$ cat config.mk
export PLATFORM = ihp-sg13g2
export DESIGN_NAME = bcd_countdown_timer
export DESIGN_NICKNAME = d
export VERILOG_FILES = /design/src/rtl/bcd_countdown_timer.sv
export SDC_FILE = /design/constraint.sdc
export NUM_CORES = 1
export LEC_CHECK = 0
export CORE_MARGIN = 24
export CORE_UTILIZATION = 57
export CTS_CLUSTER_DIAMETER = 40
export DETAILED_ROUTE_END_ITERATION = 16
export DONT_BUFFER_PORTS = 1
export PLACE_DENSITY = 0.78
export SLEW_MARGIN = 25
export SYNTH_ARGS = -nofsm -noshare
export SYNTH_HDL_FRONTEND = slang
export SYNTH_SLANG_ARGS = --single-unit
$ cat constraint.sdc
create_clock -name clk -period 1.4 [get_ports clk]
set_clock_uncertainty 0.2 [all_clocks]
set_input_delay 0.28 -clock clk [delete_from_list [all_inputs] [get_ports clk]]
set_output_delay 0.28 -clock clk [all_outputs]
set_load 0.01 [all_outputs]
$ cat src/rtl/bcd_countdown_timer.sv
// ============================================================================
// Module      : bcd_countdown_timer
// Description : Latches three BCD time digits (000-999 plain seconds) for the
//               current level and counts them down once per second to 000.
//               Flags expiry to the game controller and feeds the live
//               remaining time to the seven-segment display path.
//               Optional low-time warning output is built only when the
//               macro COUNTDOWN_WARN_EN is defined; otherwise warn is tied 0.
// Revision    : 1.0 - initial release
// ============================================================================
`default_nettype none

module bcd_countdown_timer #(
    parameter int TICK_DIV  = 50000000,
    parameter int WARN_SECS = 10
) (
    input  logic       clk,
    input  logic       reset,
    input  logic       load,
    input  logic       start,
    input  logic       pause,
    input  logic [3:0] value_three,
    input  logic [3:0] value_two,
    input  logic [3:0] value_one,
    output logic [3:0] digit_three,
    output logic [3:0] digit_two,
    output logic [3:0] digit_one,
    output logic       running,
    output logic       expired,
    output logic       expire_pulse,
    output logic       warn
);

    // Prescaler is sized for the largest legal TICK_DIV (2^26-1).
    localparam int                 c_PRESC_W   = 26;
    localparam logic [c_PRESC_W-1:0] c_TICK_LAST = c_PRESC_W'(TICK_DIV - 1);
    localparam logic [c_PRESC_W-1:0] c_PRESC_ONE = c_PRESC_W'(1);

    typedef enum logic [2:0] {
        ST_IDLE    = 3'd0,
        ST_LOADED  = 3'd1,
        ST_RUN     = 3'd2,
        ST_PAUSED  = 3'd3,
        ST_EXPIRED = 3'd4
    } state_t;

    // Any non-decimal input digit is treated as 9.
    function automatic logic [3:0] clamp_bcd(input logic [3:0] v);
        return (v > 4'd9) ? 4'd9 : v;
    endfunction

    state_t               r_state;
    state_t               w_state_nxt;
    logic [3:0]           r_d3, r_d2, r_d1;
    logic [3:0]           w_d3_nxt, w_d2_nxt, w_d1_nxt;
    logic [c_PRESC_W-1:0] r_presc;
    logic [c_PRESC_W-1:0] w_presc_nxt;
    logic                 r_running;
    logic                 r_expired;
    logic                 r_expire_pulse;
    logic                 w_pulse_nxt;

    logic                 w_tick;
    logic                 w_is_zero;
    logic [3:0]           w_dec3, w_dec2, w_dec1;
    logic                 w_borrow1, w_borrow2;
    logic                 w_dec_zero;
    logic [c_PRESC_W-1:0] w_presc_inc;

    // Prescaler reached its last count while running: one second elapsed.
    assign w_tick      = (r_state == ST_RUN) && (r_presc == c_TICK_LAST);
    assign w_is_zero   = (r_d3 == 4'd0) && (r_d2 == 4'd0) && (r_d1 == 4'd0);
    // Saturating increment: the prescaler parks at its last count so a pause
    // landing on a tick keeps that tick pending for the first cycle of resume.
    assign w_presc_inc = (r_presc == c_TICK_LAST) ? r_presc : (r_presc + c_PRESC_ONE);

    // BCD decrement with ripple borrow from ones to tens to hundreds.
    always_comb begin
        w_borrow1  = (r_d1 == 4'd0);
        w_dec1     = w_borrow1 ? 4'd9 : (r_d1 - 4'd1);
        w_borrow2  = w_borrow1 && (r_d2 == 4'd0);
        w_dec2     = w_borrow1 ? ((r_d2 == 4'd0) ? 4'd9 : (r_d2 - 4'd1)) : r_d2;
        w_dec3     = (w_borrow2 && (r_d3 != 4'd0)) ? (r_d3 - 4'd1) : r_d3;
        w_dec_zero = (w_dec3 == 4'd0) && (w_dec2 == 4'd0) && (w_dec1 == 4'd0);
    end

    // Next-state, digit and prescaler selection; priority load > pause > start > tick.
    always_comb begin
        w_state_nxt = r_state;
        w_d3_nxt    = r_d3;
        w_d2_nxt    = r_d2;
        w_d1_nxt    = r_d1;
        w_presc_nxt = r_presc;
        w_pulse_nxt = 1'b0;

        if (load) begin
            w_state_nxt = ST_LOADED;
            w_d3_nxt    = clamp_bcd(value_three);
            w_d2_nxt    = clamp_bcd(value_two);
            w_d1_nxt    = clamp_bcd(value_one);
            w_presc_nxt = '0;
        end else if (pause && (r_state == ST_RUN)) begin
            // Partial second is kept; a coincident tick is suppressed.
            w_state_nxt = ST_PAUSED;
            w_presc_nxt = w_presc_inc;
        end else if (start && ((r_state == ST_LOADED) || (r_state == ST_PAUSED))) begin
            if (w_is_zero) begin
                w_state_nxt = ST_EXPIRED;
                w_pulse_nxt = 1'b1;
            end else begin
                w_state_nxt = ST_RUN;
            end
        end else if (r_state == ST_RUN) begin
            if (w_tick) begin
                w_presc_nxt = '0;
                w_d3_nxt    = w_dec3;
                w_d2_nxt    = w_dec2;
                w_d1_nxt    = w_dec1;
                if (w_dec_zero) begin
                    w_state_nxt = ST_EXPIRED;
                    w_pulse_nxt = 1'b1;
                end
            end else begin
                w_presc_nxt = r_presc + c_PRESC_ONE;
            end
        end
    end

    // State, digit and prescaler registers.
    always_ff @(posedge clk) begin
        if (reset) begin
            r_state <= ST_IDLE;
            r_d3    <= 4'd0;
            r_d2    <= 4'd0;
            r_d1    <= 4'd0;
            r_presc <= '0;
        end else begin
            r_state <= w_state_nxt;
            r_d3    <= w_d3_nxt;
            r_d2    <= w_d2_nxt;
            r_d1    <= w_d1_nxt;
            r_presc <= w_presc_nxt;
        end
    end

    // Status flags registered from the next state so they align with the digits.
    always_ff @(posedge clk) begin
        if (reset) begin
            r_running      <= 1'b0;
            r_expired      <= 1'b0;
            r_expire_pulse <= 1'b0;
        end else begin
            r_running      <= (w_state_nxt == ST_RUN);
            r_expired      <= (w_state_nxt == ST_EXPIRED);
            r_expire_pulse <= w_pulse_nxt;
        end
    end

    assign digit_three  = r_d3;
    assign digit_two    = r_d2;
    assign digit_one    = r_d1;
    assign running      = r_running;
    assign expired      = r_expired;
    assign expire_pulse = r_expire_pulse;

`ifdef COUNTDOWN_WARN_EN
    localparam logic [31:0] c_WARN_LIM = WARN_SECS;

    logic [9:0] w_rem_bin;
    logic       r_warn;

    // Remaining time after this edge, converted from BCD to binary.
    assign w_rem_bin = (10'(w_d3_nxt) * 10'd100) + (10'(w_d2_nxt) * 10'd10) + 10'(w_d1_nxt);

    // Warning while counting or paused with a small, nonzero remaining time.
    always_ff @(posedge clk) begin
        if (reset) begin
            r_warn <= 1'b0;
        end else begin
            r_warn <= ((w_state_nxt == ST_RUN) || (w_state_nxt == ST_PAUSED))
                      && (w_rem_bin != 10'd0)
                      && ({22'd0, w_rem_bin} <= c_WARN_LIM);
        end
    end

    assign warn = r_warn;
`else
    localparam int c_unused_warn_secs = WARN_SECS;

    assign warn = 1'b0;
`endif

endmodule

`default_nettype wire

$ cat ihp-sg13g2_excerpts/config.mk
# From ihp-sg13g2/config.mk (excerpt)
# The design's config.mk overrides what is set with ?=.
export DONT_USE_CELLS += \
sg13g2_lgcp_1 \
sg13g2_sighold \
sg13g2_slgcp_1 \
sg13g2_dfrbp_2
export MIN_ROUTING_LAYER    ?= Metal2
export MAX_ROUTING_LAYER    ?= Metal5
$ cat ihp-sg13g2_excerpts/tech.lef
# From ihp-sg13g2/lef/sg13g2_tech.lef (excerpt)
LAYER Metal2
  TYPE ROUTING ;
  DIRECTION VERTICAL ;
  PITCH 0.48 ;
  WIDTH 0.20 ;
END Metal2
LAYER Metal3
  TYPE ROUTING ;
  DIRECTION HORIZONTAL ;
  PITCH 0.42 ;
  WIDTH 0.20 ;
END Metal3
LAYER Metal4
  TYPE ROUTING ;
  DIRECTION VERTICAL ;
  PITCH 0.48 ;
  WIDTH 0.20 ;
END Metal4
LAYER Metal5
  TYPE ROUTING ;
  DIRECTION HORIZONTAL ;
  PITCH 0.42 ;
  WIDTH 0.20 ;
END Metal5
# From ihp-sg13g2/lef/sg13g2_stdcell.lef (excerpt)
SITE CoreSite
  CLASS CORE ;
  SIZE 0.48 BY 3.78 ;
END CoreSite
$ cat ihp-sg13g2_excerpts/setRC.tcl
# From ihp-sg13g2/setRC.tcl (excerpt)
# kohm/um and pF/um, for estimates until the routed wires are extracted.
set_layer_rc -layer Metal2 -resistance 2.53519E-03 -capacitance 1.69121E-04
set_layer_rc -layer Metal3 -resistance 1.54329E-03 -capacitance 1.82832E-04
set_layer_rc -layer Metal4 -resistance 6.31424E-04 -capacitance 1.66454E-04
set_layer_rc -layer Metal5 -resistance 6.84051E-04 -capacitance 8.57431E-05
set_wire_rc -signal -resistance 2.07259E-03 -capacitance 1.73072E-04
set_wire_rc -clock -resistance 2.48603E-03 -capacitance 1.44812E-04
$ cat ihp-sg13g2_excerpts/cells.lib
/* An excerpt, not the whole library; the values are those that the flow read. It holds, for a
   selection of cell families, the type with the most total area after synthesis. Some cells of the
   worst setup path after layout are included. Some of that path's arcs have their delay table, with
   only the index points near the path's slews and loads. Other cells, attributes and tables are
   omitted. */
/* ihp-sg13g2/lib/sg13g2_stdcell_typ_1p20V_25C.lib */
library (sg13g2_stdcell_typ_1p20V_25C) {
  delay_model : table_lookup;
  capacitive_load_unit (1,pf);
  leakage_power_unit : "1pW";
  time_unit : "1ns";
  voltage_unit : "1V";
  input_threshold_pct_fall : 50;
  input_threshold_pct_rise : 50;
  nom_temperature : 25;
  nom_voltage : 1.2;
  output_threshold_pct_fall : 50;
  output_threshold_pct_rise : 50;
  slew_lower_threshold_pct_fall : 20;
  slew_lower_threshold_pct_rise : 20;
  slew_upper_threshold_pct_fall : 80;
  slew_upper_threshold_pct_rise : 80;
  operating_conditions (sg13g2_stdcell_typ_1p20V_25C) {
    process : 1;
    temperature : 25;
    voltage : 1.2;
  }
  lu_table_template (TIMING_DELAY_7x7ds1) {
    variable_1 : input_net_transition;
    variable_2 : total_output_net_capacitance;
  }
  cell (sg13g2_a21oi_1) {
    area : 9.072;
    cell_leakage_power : 114.477;
    pin (Y) {
      direction : "output";
      function : "!((A1*A2)+B1)";
    }
    pin (A1) {
      direction : "input";
      capacitance : 0.00301392;
    }
    pin (A2) {
      direction : "input";
      capacitance : 0.00304949;
    }
    pin (B1) {
      direction : "input";
      capacitance : 0.00287829;
    }
  }
  cell (sg13g2_buf_1) {
    area : 7.2576;
    pin (X) {
      direction : "output";
      function : "A";
      timing () {
        related_pin : "A";
        timing_sense : positive_unate;
        timing_type : combinational;
        cell_fall (TIMING_DELAY_7x7ds1) {
          index_1 ("0.0186, 0.0966, 0.174");
          index_2 ("0.001, 0.0234");
          values ( \
            "0.0526983, 0.107891", \
            "0.0854813, 0.142136", \
            "0.105421, 0.163464" \
          );
        }
      }
    }
    pin (A) {
      direction : "input";
      capacitance : 0.00226339;
    }
  }
  cell (sg13g2_dfrbpq_1) {
    area : 48.9888;
    cell_leakage_power : 510.516;
    pin (Q) {
      direction : "output";
      function : "IQ";
    }
    pin (CLK) {
      direction : "input";
      capacitance : 0.00276968;
    }
    pin (D) {
      direction : "input";
      capacitance : 0.00141962;
    }
    pin (RESET_B) {
      direction : "input";
      capacitance : 0.00508666;
    }
    ff (IQ,IQN) {
      clear : "RESET_B'";
      clocked_on : "CLK";
      next_state : "D";
    }
  }
  cell (sg13g2_nand4_1) {
    area : 10.8864;
    cell_leakage_power : 91.5718;
    pin (Y) {
      direction : "output";
      function : "!(A*B*C*D)";
      timing () {
        related_pin : "B";
        timing_sense : negative_unate;
        timing_type : combinational;
        cell_fall (TIMING_DELAY_7x7ds1) {
          index_1 ("0.0186, 0.0966");
          index_2 ("0.001, 0.0234, 0.039");
          values ( \
            "0.0712232, 0.249198, 0.371532", \
            "0.0971045, 0.281225, 0.404159" \
          );
        }
      }
    }
    pin (A) {
      direction : "input";
      capacitance : 0.00287103;
    }
    pin (B) {
      direction : "input";
      capacitance : 0.00301034;
    }
    pin (C) {
      direction : "input";
      capacitance : 0.00302907;
    }
    pin (D) {
      direction : "input";
      capacitance : 0.00299934;
    }
  }
  cell (sg13g2_nor2_1) {
    area : 7.2576;
    cell_leakage_power : 82.9235;
    pin (Y) {
      direction : "output";
      function : "!(A+B)";
    }
    pin (A) {
      direction : "input";
      capacitance : 0.00304068;
    }
    pin (B) {
      direction : "input";
      capacitance : 0.00291906;
    }
  }
  cell (sg13g2_nor2b_2) {
    area : 12.7008;
    pin (Y) {
      direction : "output";
      function : "!(A+!B_N)";
      timing () {
        related_pin : "B_N";
        timing_sense : positive_unate;
        timing_type : combinational;
        cell_rise (TIMING_DELAY_7x7ds1) {
          index_1 ("0.0186, 0.0966");
          index_2 ("0.001, 0.0468");
          values ( \
            "0.0785573, 0.213982", \
            "0.116584, 0.252127" \
          );
        }
      }
    }
    pin (A) {
      direction : "input";
      capacitance : 0.00567165;
    }
    pin (B_N) {
      direction : "input";
      capacitance : 0.00268047;
    }
  }
  cell (sg13g2_o21ai_1) {
    area : 9.072;
    pin (Y) {
      direction : "output";
      function : "!((A1+A2)*B1)";
      timing () {
        related_pin : "A2";
        timing_sense : negative_unate;
        timing_type : combinational;
        cell_fall (TIMING_DELAY_7x7ds1) {
          index_1 ("0.0186, 0.0966, 0.174");
          index_2 ("0.001, 0.0234");
          values ( \
            "0.0393224, 0.133673", \
            "0.0625656, 0.168741", \
            "0.0752713, 0.197652" \
          );
        }
      }
    }
    pin (A1) {
      direction : "input";
      capacitance : 0.00337155;
    }
    pin (A2) {
      direction : "input";
      capacitance : 0.0033406;
    }
    pin (B1) {
      direction : "input";
      capacitance : 0.00320963;
    }
  }
  cell (sg13g2_xor2_1) {
    area : 14.5152;
    cell_leakage_power : 184.817;
    pin (X) {
      direction : "output";
      function : "(A^B)";
    }
    pin (A) {
      direction : "input";
      capacitance : 0.00574527;
    }
    pin (B) {
      direction : "input";
      capacitance : 0.00513561;
    }
  }
}
# The excerpt's cells in the synthesized netlist

Cells by type:

| cell                          | number | area (um^2) |
|---|---|---|
| dfrbpq_1                      | 44     | 2155.5 |
| nor2_1                        | 38     | 275.8 |
| nand4_1                       | 23     | 250.4 |
| xor2_1                        | 16     | 232.2 |
| a21oi_1                       | 19     | 172.4 |
| o21ai_1                       | 18     | 163.3 |
| buf_1                         | 8      | 58.1 |
| nor2b_2                       | 1      | 12.7 |
| types not in the excerpt (26) | 145    | 1491.2 |
| all cells                     | 312    | 4811.6 |

# Cell delays on the worst setup path of the routed design

Loads are pin plus wire capacitance. Wire resistance can move a delay away from a plain table lookup.

Path kind: reg2reg
Launch clock arrival: 0.2267 ns

Arc by arc:

| cell     | timing arc | edges      | wire delay to the input (ns) | input transition (ns) | fanout | load (pF) | cell delay (ns) |
|---|---|---|---|---|---|---|---|
| dfrbpq_2 | CLK->Q     | rise->rise | 0.0000                       | 0.0418                | 2      | 0.0110    | 0.1943 |
| nor2b_2  | B_N->Y     | rise->rise | 0.0002                       | 0.0365                | 2      | 0.0094    | 0.1121 |
| nand4_1  | B->Y       | rise->fall | 0.0001                       | 0.0584                | 2      | 0.0153    | 0.1997 |
| buf_2    | A->X       | fall->fall | 0.0003                       | 0.1988                | 4      | 0.0193    | 0.1525 |
| buf_1    | A->X       | fall->fall | 0.0003                       | 0.0466                | 1      | 0.0058    | 0.0763 |
| nor4_2   | D->Y       | fall->rise | 0.0000                       | 0.0280                | 2      | 0.0113    | 0.1278 |
| buf_2    | A->X       | rise->rise | 0.0002                       | 0.1554                | 2      | 0.0081    | 0.1231 |
| nand4_1  | A->Y       | rise->fall | 0.0001                       | 0.0338                | 1      | 0.0049    | 0.0940 |
| a21oi_1  | A1->Y      | fall->rise | 0.0001                       | 0.1001                | 1      | 0.0047    | 0.0962 |
| o21ai_1  | A2->Y      | rise->fall | 0.0000                       | 0.0716                | 1      | 0.0048    | 0.0723 |

Arrival time: 1.4763 ns
Required time: 1.3136 ns
Slack: -0.1628 ns

==> summary.md <==
| Metric | Value |
|---|---|
| CP bufs+invs | `3` |
| Final Slew Violations | `0` |
| Fin crit share | `112%` |
| Post-synthesis instance total | `~310` |
| Hpwl dp | `slightly above 8000 um` |
| PortBufs | `0` |
| Fmax | `about 640 MHz` |
| Worst-path cell chain | `nor2b_2 > nand4_1 > buf_2 > buf_1 > nor4_2 > buf_2 > nand4_1 > a21oi_1 > o21ai_1` |
| Die ar. | `19600 um2` |
| Initial core utilization | `about three fifths` |
| Yosys reg bits | `44` |
| Tmin final | `roughly 1.6 ns` |
| Most used DFF post-synth | `dfrbpq_1` |
| Die Wd | `140 um` |
| Int Pwr | `slightly above 2 mW` |
| Share of post-route cells with drive strength above 1 | `14.1%` |
| Metal2 wire length | `5860 um` |
| Worst-path clk slew | `~0.050 ns` |
| Worst setup margin | `-0.163 ns` |
| Largest net degree at the start of global routing | `9` |
| Drt wl/cell | `23.0 um` |
| Fin nets | `between 500 and 600` |
| Grt ovf | `0` |
| Area of the multi-input gates | `2530 um2` |
| Clock root buffer | `buf_4` |
| Pre-CTS setup slack | `-0.160 ns` |
| Cts bufs inserted | `9` |
| Post-Syn Area per Cell | `approximately 15 um2` |
| Metal3 wire length | `roughly 4400 um` |
| Max Cap Viol | `0` |
| Clock Power Share | `about 22%` |
| Slowest cell delay on critical path | `~0.20 ns` |
| Worst Max-Slew Pin Slew | `between 0.2 and 0.25 ns` |
| Status | `finished, violations left` |
| Worst Path Required | `between 1 and 1.5 ns` |
| Top cell family by delay on the critical path | `simple AND/OR/NAND/NOR gates` |
| Vias in the first global route | `roughly 2800` |
| Die H | `140 um` |
| Critical setup path kind | `reg -> reg` |
| Routability congestion estimate | `between 0.5 and 0.6` |
| WL Metal4 | `between 1000 and 1500 um` |
| Critical path launch point type | `register` |
| Synthesis-to-finish area growth | `38.0%` |
| Fin. Hold Viols | `0` |
| CTS tree | `done` |
| Worst EP arrival | `about 1.5 ns` |
| Fill count | `about 300` |
| H-tree depth | `3` |
| Hold crit path type | `in -> reg` |
| Crit Path Max Fanout | `4` |
| Worst-case hold slack | `about 0.022 ns` |
| VDD IR max | `around 4.5 mV` |
| Clock sink count | `44` |
| Drt total wl | `11300 um` |
| Mapped Area | `between 4000 and 5000 um2` |
| Unrepaired setup endpoints after global routing | `true` |
| Worst Setup End Kind | `register` |
| Ys Warns | `1` |
| Critical Path Slowest Stage Cell | `nand4_1` |
| Reg area | `between 2000 and 2500 um2` |
| Logic gate share of total power | `7.7%` |
| # IOs | `33` |
| Row Count | `23` |
| First-pass GRT wire length | `roughly 18000 um` |
| Tapcell count | `0` |
| Number of remaining DRC errors | `0` |
| Most frequent cells in the layout | `buf_1, tiehi, nor2_1, dfrbpq_1, nand4_1` |
| Final ANT Viol Nets | `0` |
| # diodes | `0` |
| Clock latency at the later pin of the worst-skew pair | `between 0.2 and 0.25 ns` |
| Register area share after synthesis | `about 45%` |
| Cell accounting for the most synthesized area | `dfrbpq_1` |
| Max Root-Sink Buffers | `2` |
| Initial antenna violation count | `0` |
| DRT iter0 DRCs | `299` |
| Max_slew headroom | `between 90 and 100%` |
| Switching Share | `between 15 and 20%` |
| Core area | `between 7000 and 8000 um2` |
| Flop pwr share | `between 60% and 70%` |
| DR pass1 iterations | `4` |
| Max-fanout violation count | `0` |
| Routed vias | `2916` |
| Most common cell after layout, fill and taps aside | `buf_1` |
| Top cell type's share of synthesized area | `around 45%` |
| Failing checks | `setup timing` |
| Power density cells | `375 nW/um2` |
| Leakage | `between 100 and 150 nW` |
| Count of different cell masters after synthesis | `34` |
| GRT Overall Usage | `7.86%` |
| Final setup violation count | `43` |
| Net Sw Power | `between 0.4 and 0.5 mW` |
| Top post-synthesis cells by area | `dfrbpq_1, nor2_1, nand4_1` |
| Post-DR vias/cell | `~6` |
cells in the mapped netlist (3+ instances only):
cell       n
buf_4      3
nor2b_1    4
nand2_1   18
buf_1      8
o21ai_1   18
nor3_1    12
or4_1      4
nand3_1   15
and2_1     7
or3_1      4
inv_1     18
dfrbpq_1  44
a22oi_1    5
and4_1     5
nand4_1   23
nand2b_1   7
xor2_1    16
xnor2_1    4
and3_1     6
nand3b_1   4
nor4_2     4
a221oi_1   7
nor4_1     5
a21oi_1   19
nor2_1    38
tightest hold or removal path: stages:
cell and delay [ns]:
inv_1 0.05, o21ai_1 0.05, a21oi_1 0.03
power groups by stage:
stage | logic, mW | registers (mW) | clock network [mW]
2_1_floorplan | 0.105 | 1.77 | 0
3_3_place_gp | 0.149 | 1.76 | 0
3_5_place_dp | 0.153 | 1.76 | 0
4_1_cts | 0.179 | 1.74 | 0.563
5_1_grt | 0.212 | 1.74 | 0.622
6_report | 0.192 | 1.74 | 0.558
per-layer routing:
metal / GRT usage, % / share of wire, % / up-vias
Metal1: - / - / 1470
Metal2: 21.6 / 52 / 1275
Metal3: 11.1 / 39 / 171
Metal4: 0.0471 / 9.3 / 0
Metal5: 0 / 0 / -
cell families (layout without fill, tap and decap cells):
group,after synthesis,after routing,synth area share (%)
AOI/OAI and AO/OA,51,51,10.7
xor gates and xnor gates,20,20,6.03
buffers and inverters,30,166,4.34
DFF,44,44,44.8
muxes,2,2,0.754
other,2,45,0.302
and+or+nand+nor,163,163,33.0
final timing paths:
path                                       end        start  slack, ns  cells past startpoint
worst max register to register  digit_three[1]  r_presc[17]      -0.16                      9
worst min-delay path              digit_one[3]        reset       0.02                      3
worst min register to register      r_presc[2]   r_presc[2]       0.18                      2
worst max-delay path            digit_three[1]  r_presc[17]      -0.16                      9
state kept, by name, summed over array words and instances, names as in the netlist:
signal / cells
expire_pulse: 1
running: 1
digit_one: 4
r_presc: 26
digit_three: 4
digit_two: 4
r_state: 3
expired: 1
final cells by class:
class	count	share of cell area [%]
tie cells	45	4.92
flip-flops and latches	44	32.8
repair buffers	133	20.3
clock buffers	11	2.19
inverters	18	1.48
multi-input cells	236	38.1
clock inverters	4	0.328
stage by stage:
stage / util, % / instance area, um2 / power (mW) / std cells / setup TNS (ns)
after CTS: 80.9 / 6440 / 2.48 / 482 / -3.25
after global placement: 72.9 / 5810 / 1.91 / 443 / -2.92
final: 83.3 / 6640 / 2.49 / 491 / -4.71
after global routing: 83.3 / 6640 / 2.57 / 491 / -7.83
after floorplan: - / 5180 / 1.87 / 355 / -0.265
after detailed placement: 72.9 / 5810 / 1.91 / 443 / -4.32
timing repair:
item,in CTS,in global routing
endpoints found under the setup margin,43,43
resized for setup,29,13
hold buffers,10,2
pin swaps,49,25
setup buffers,17,8
endpoints found under the hold margin,12,4
(Power assumes the default switching activity.)
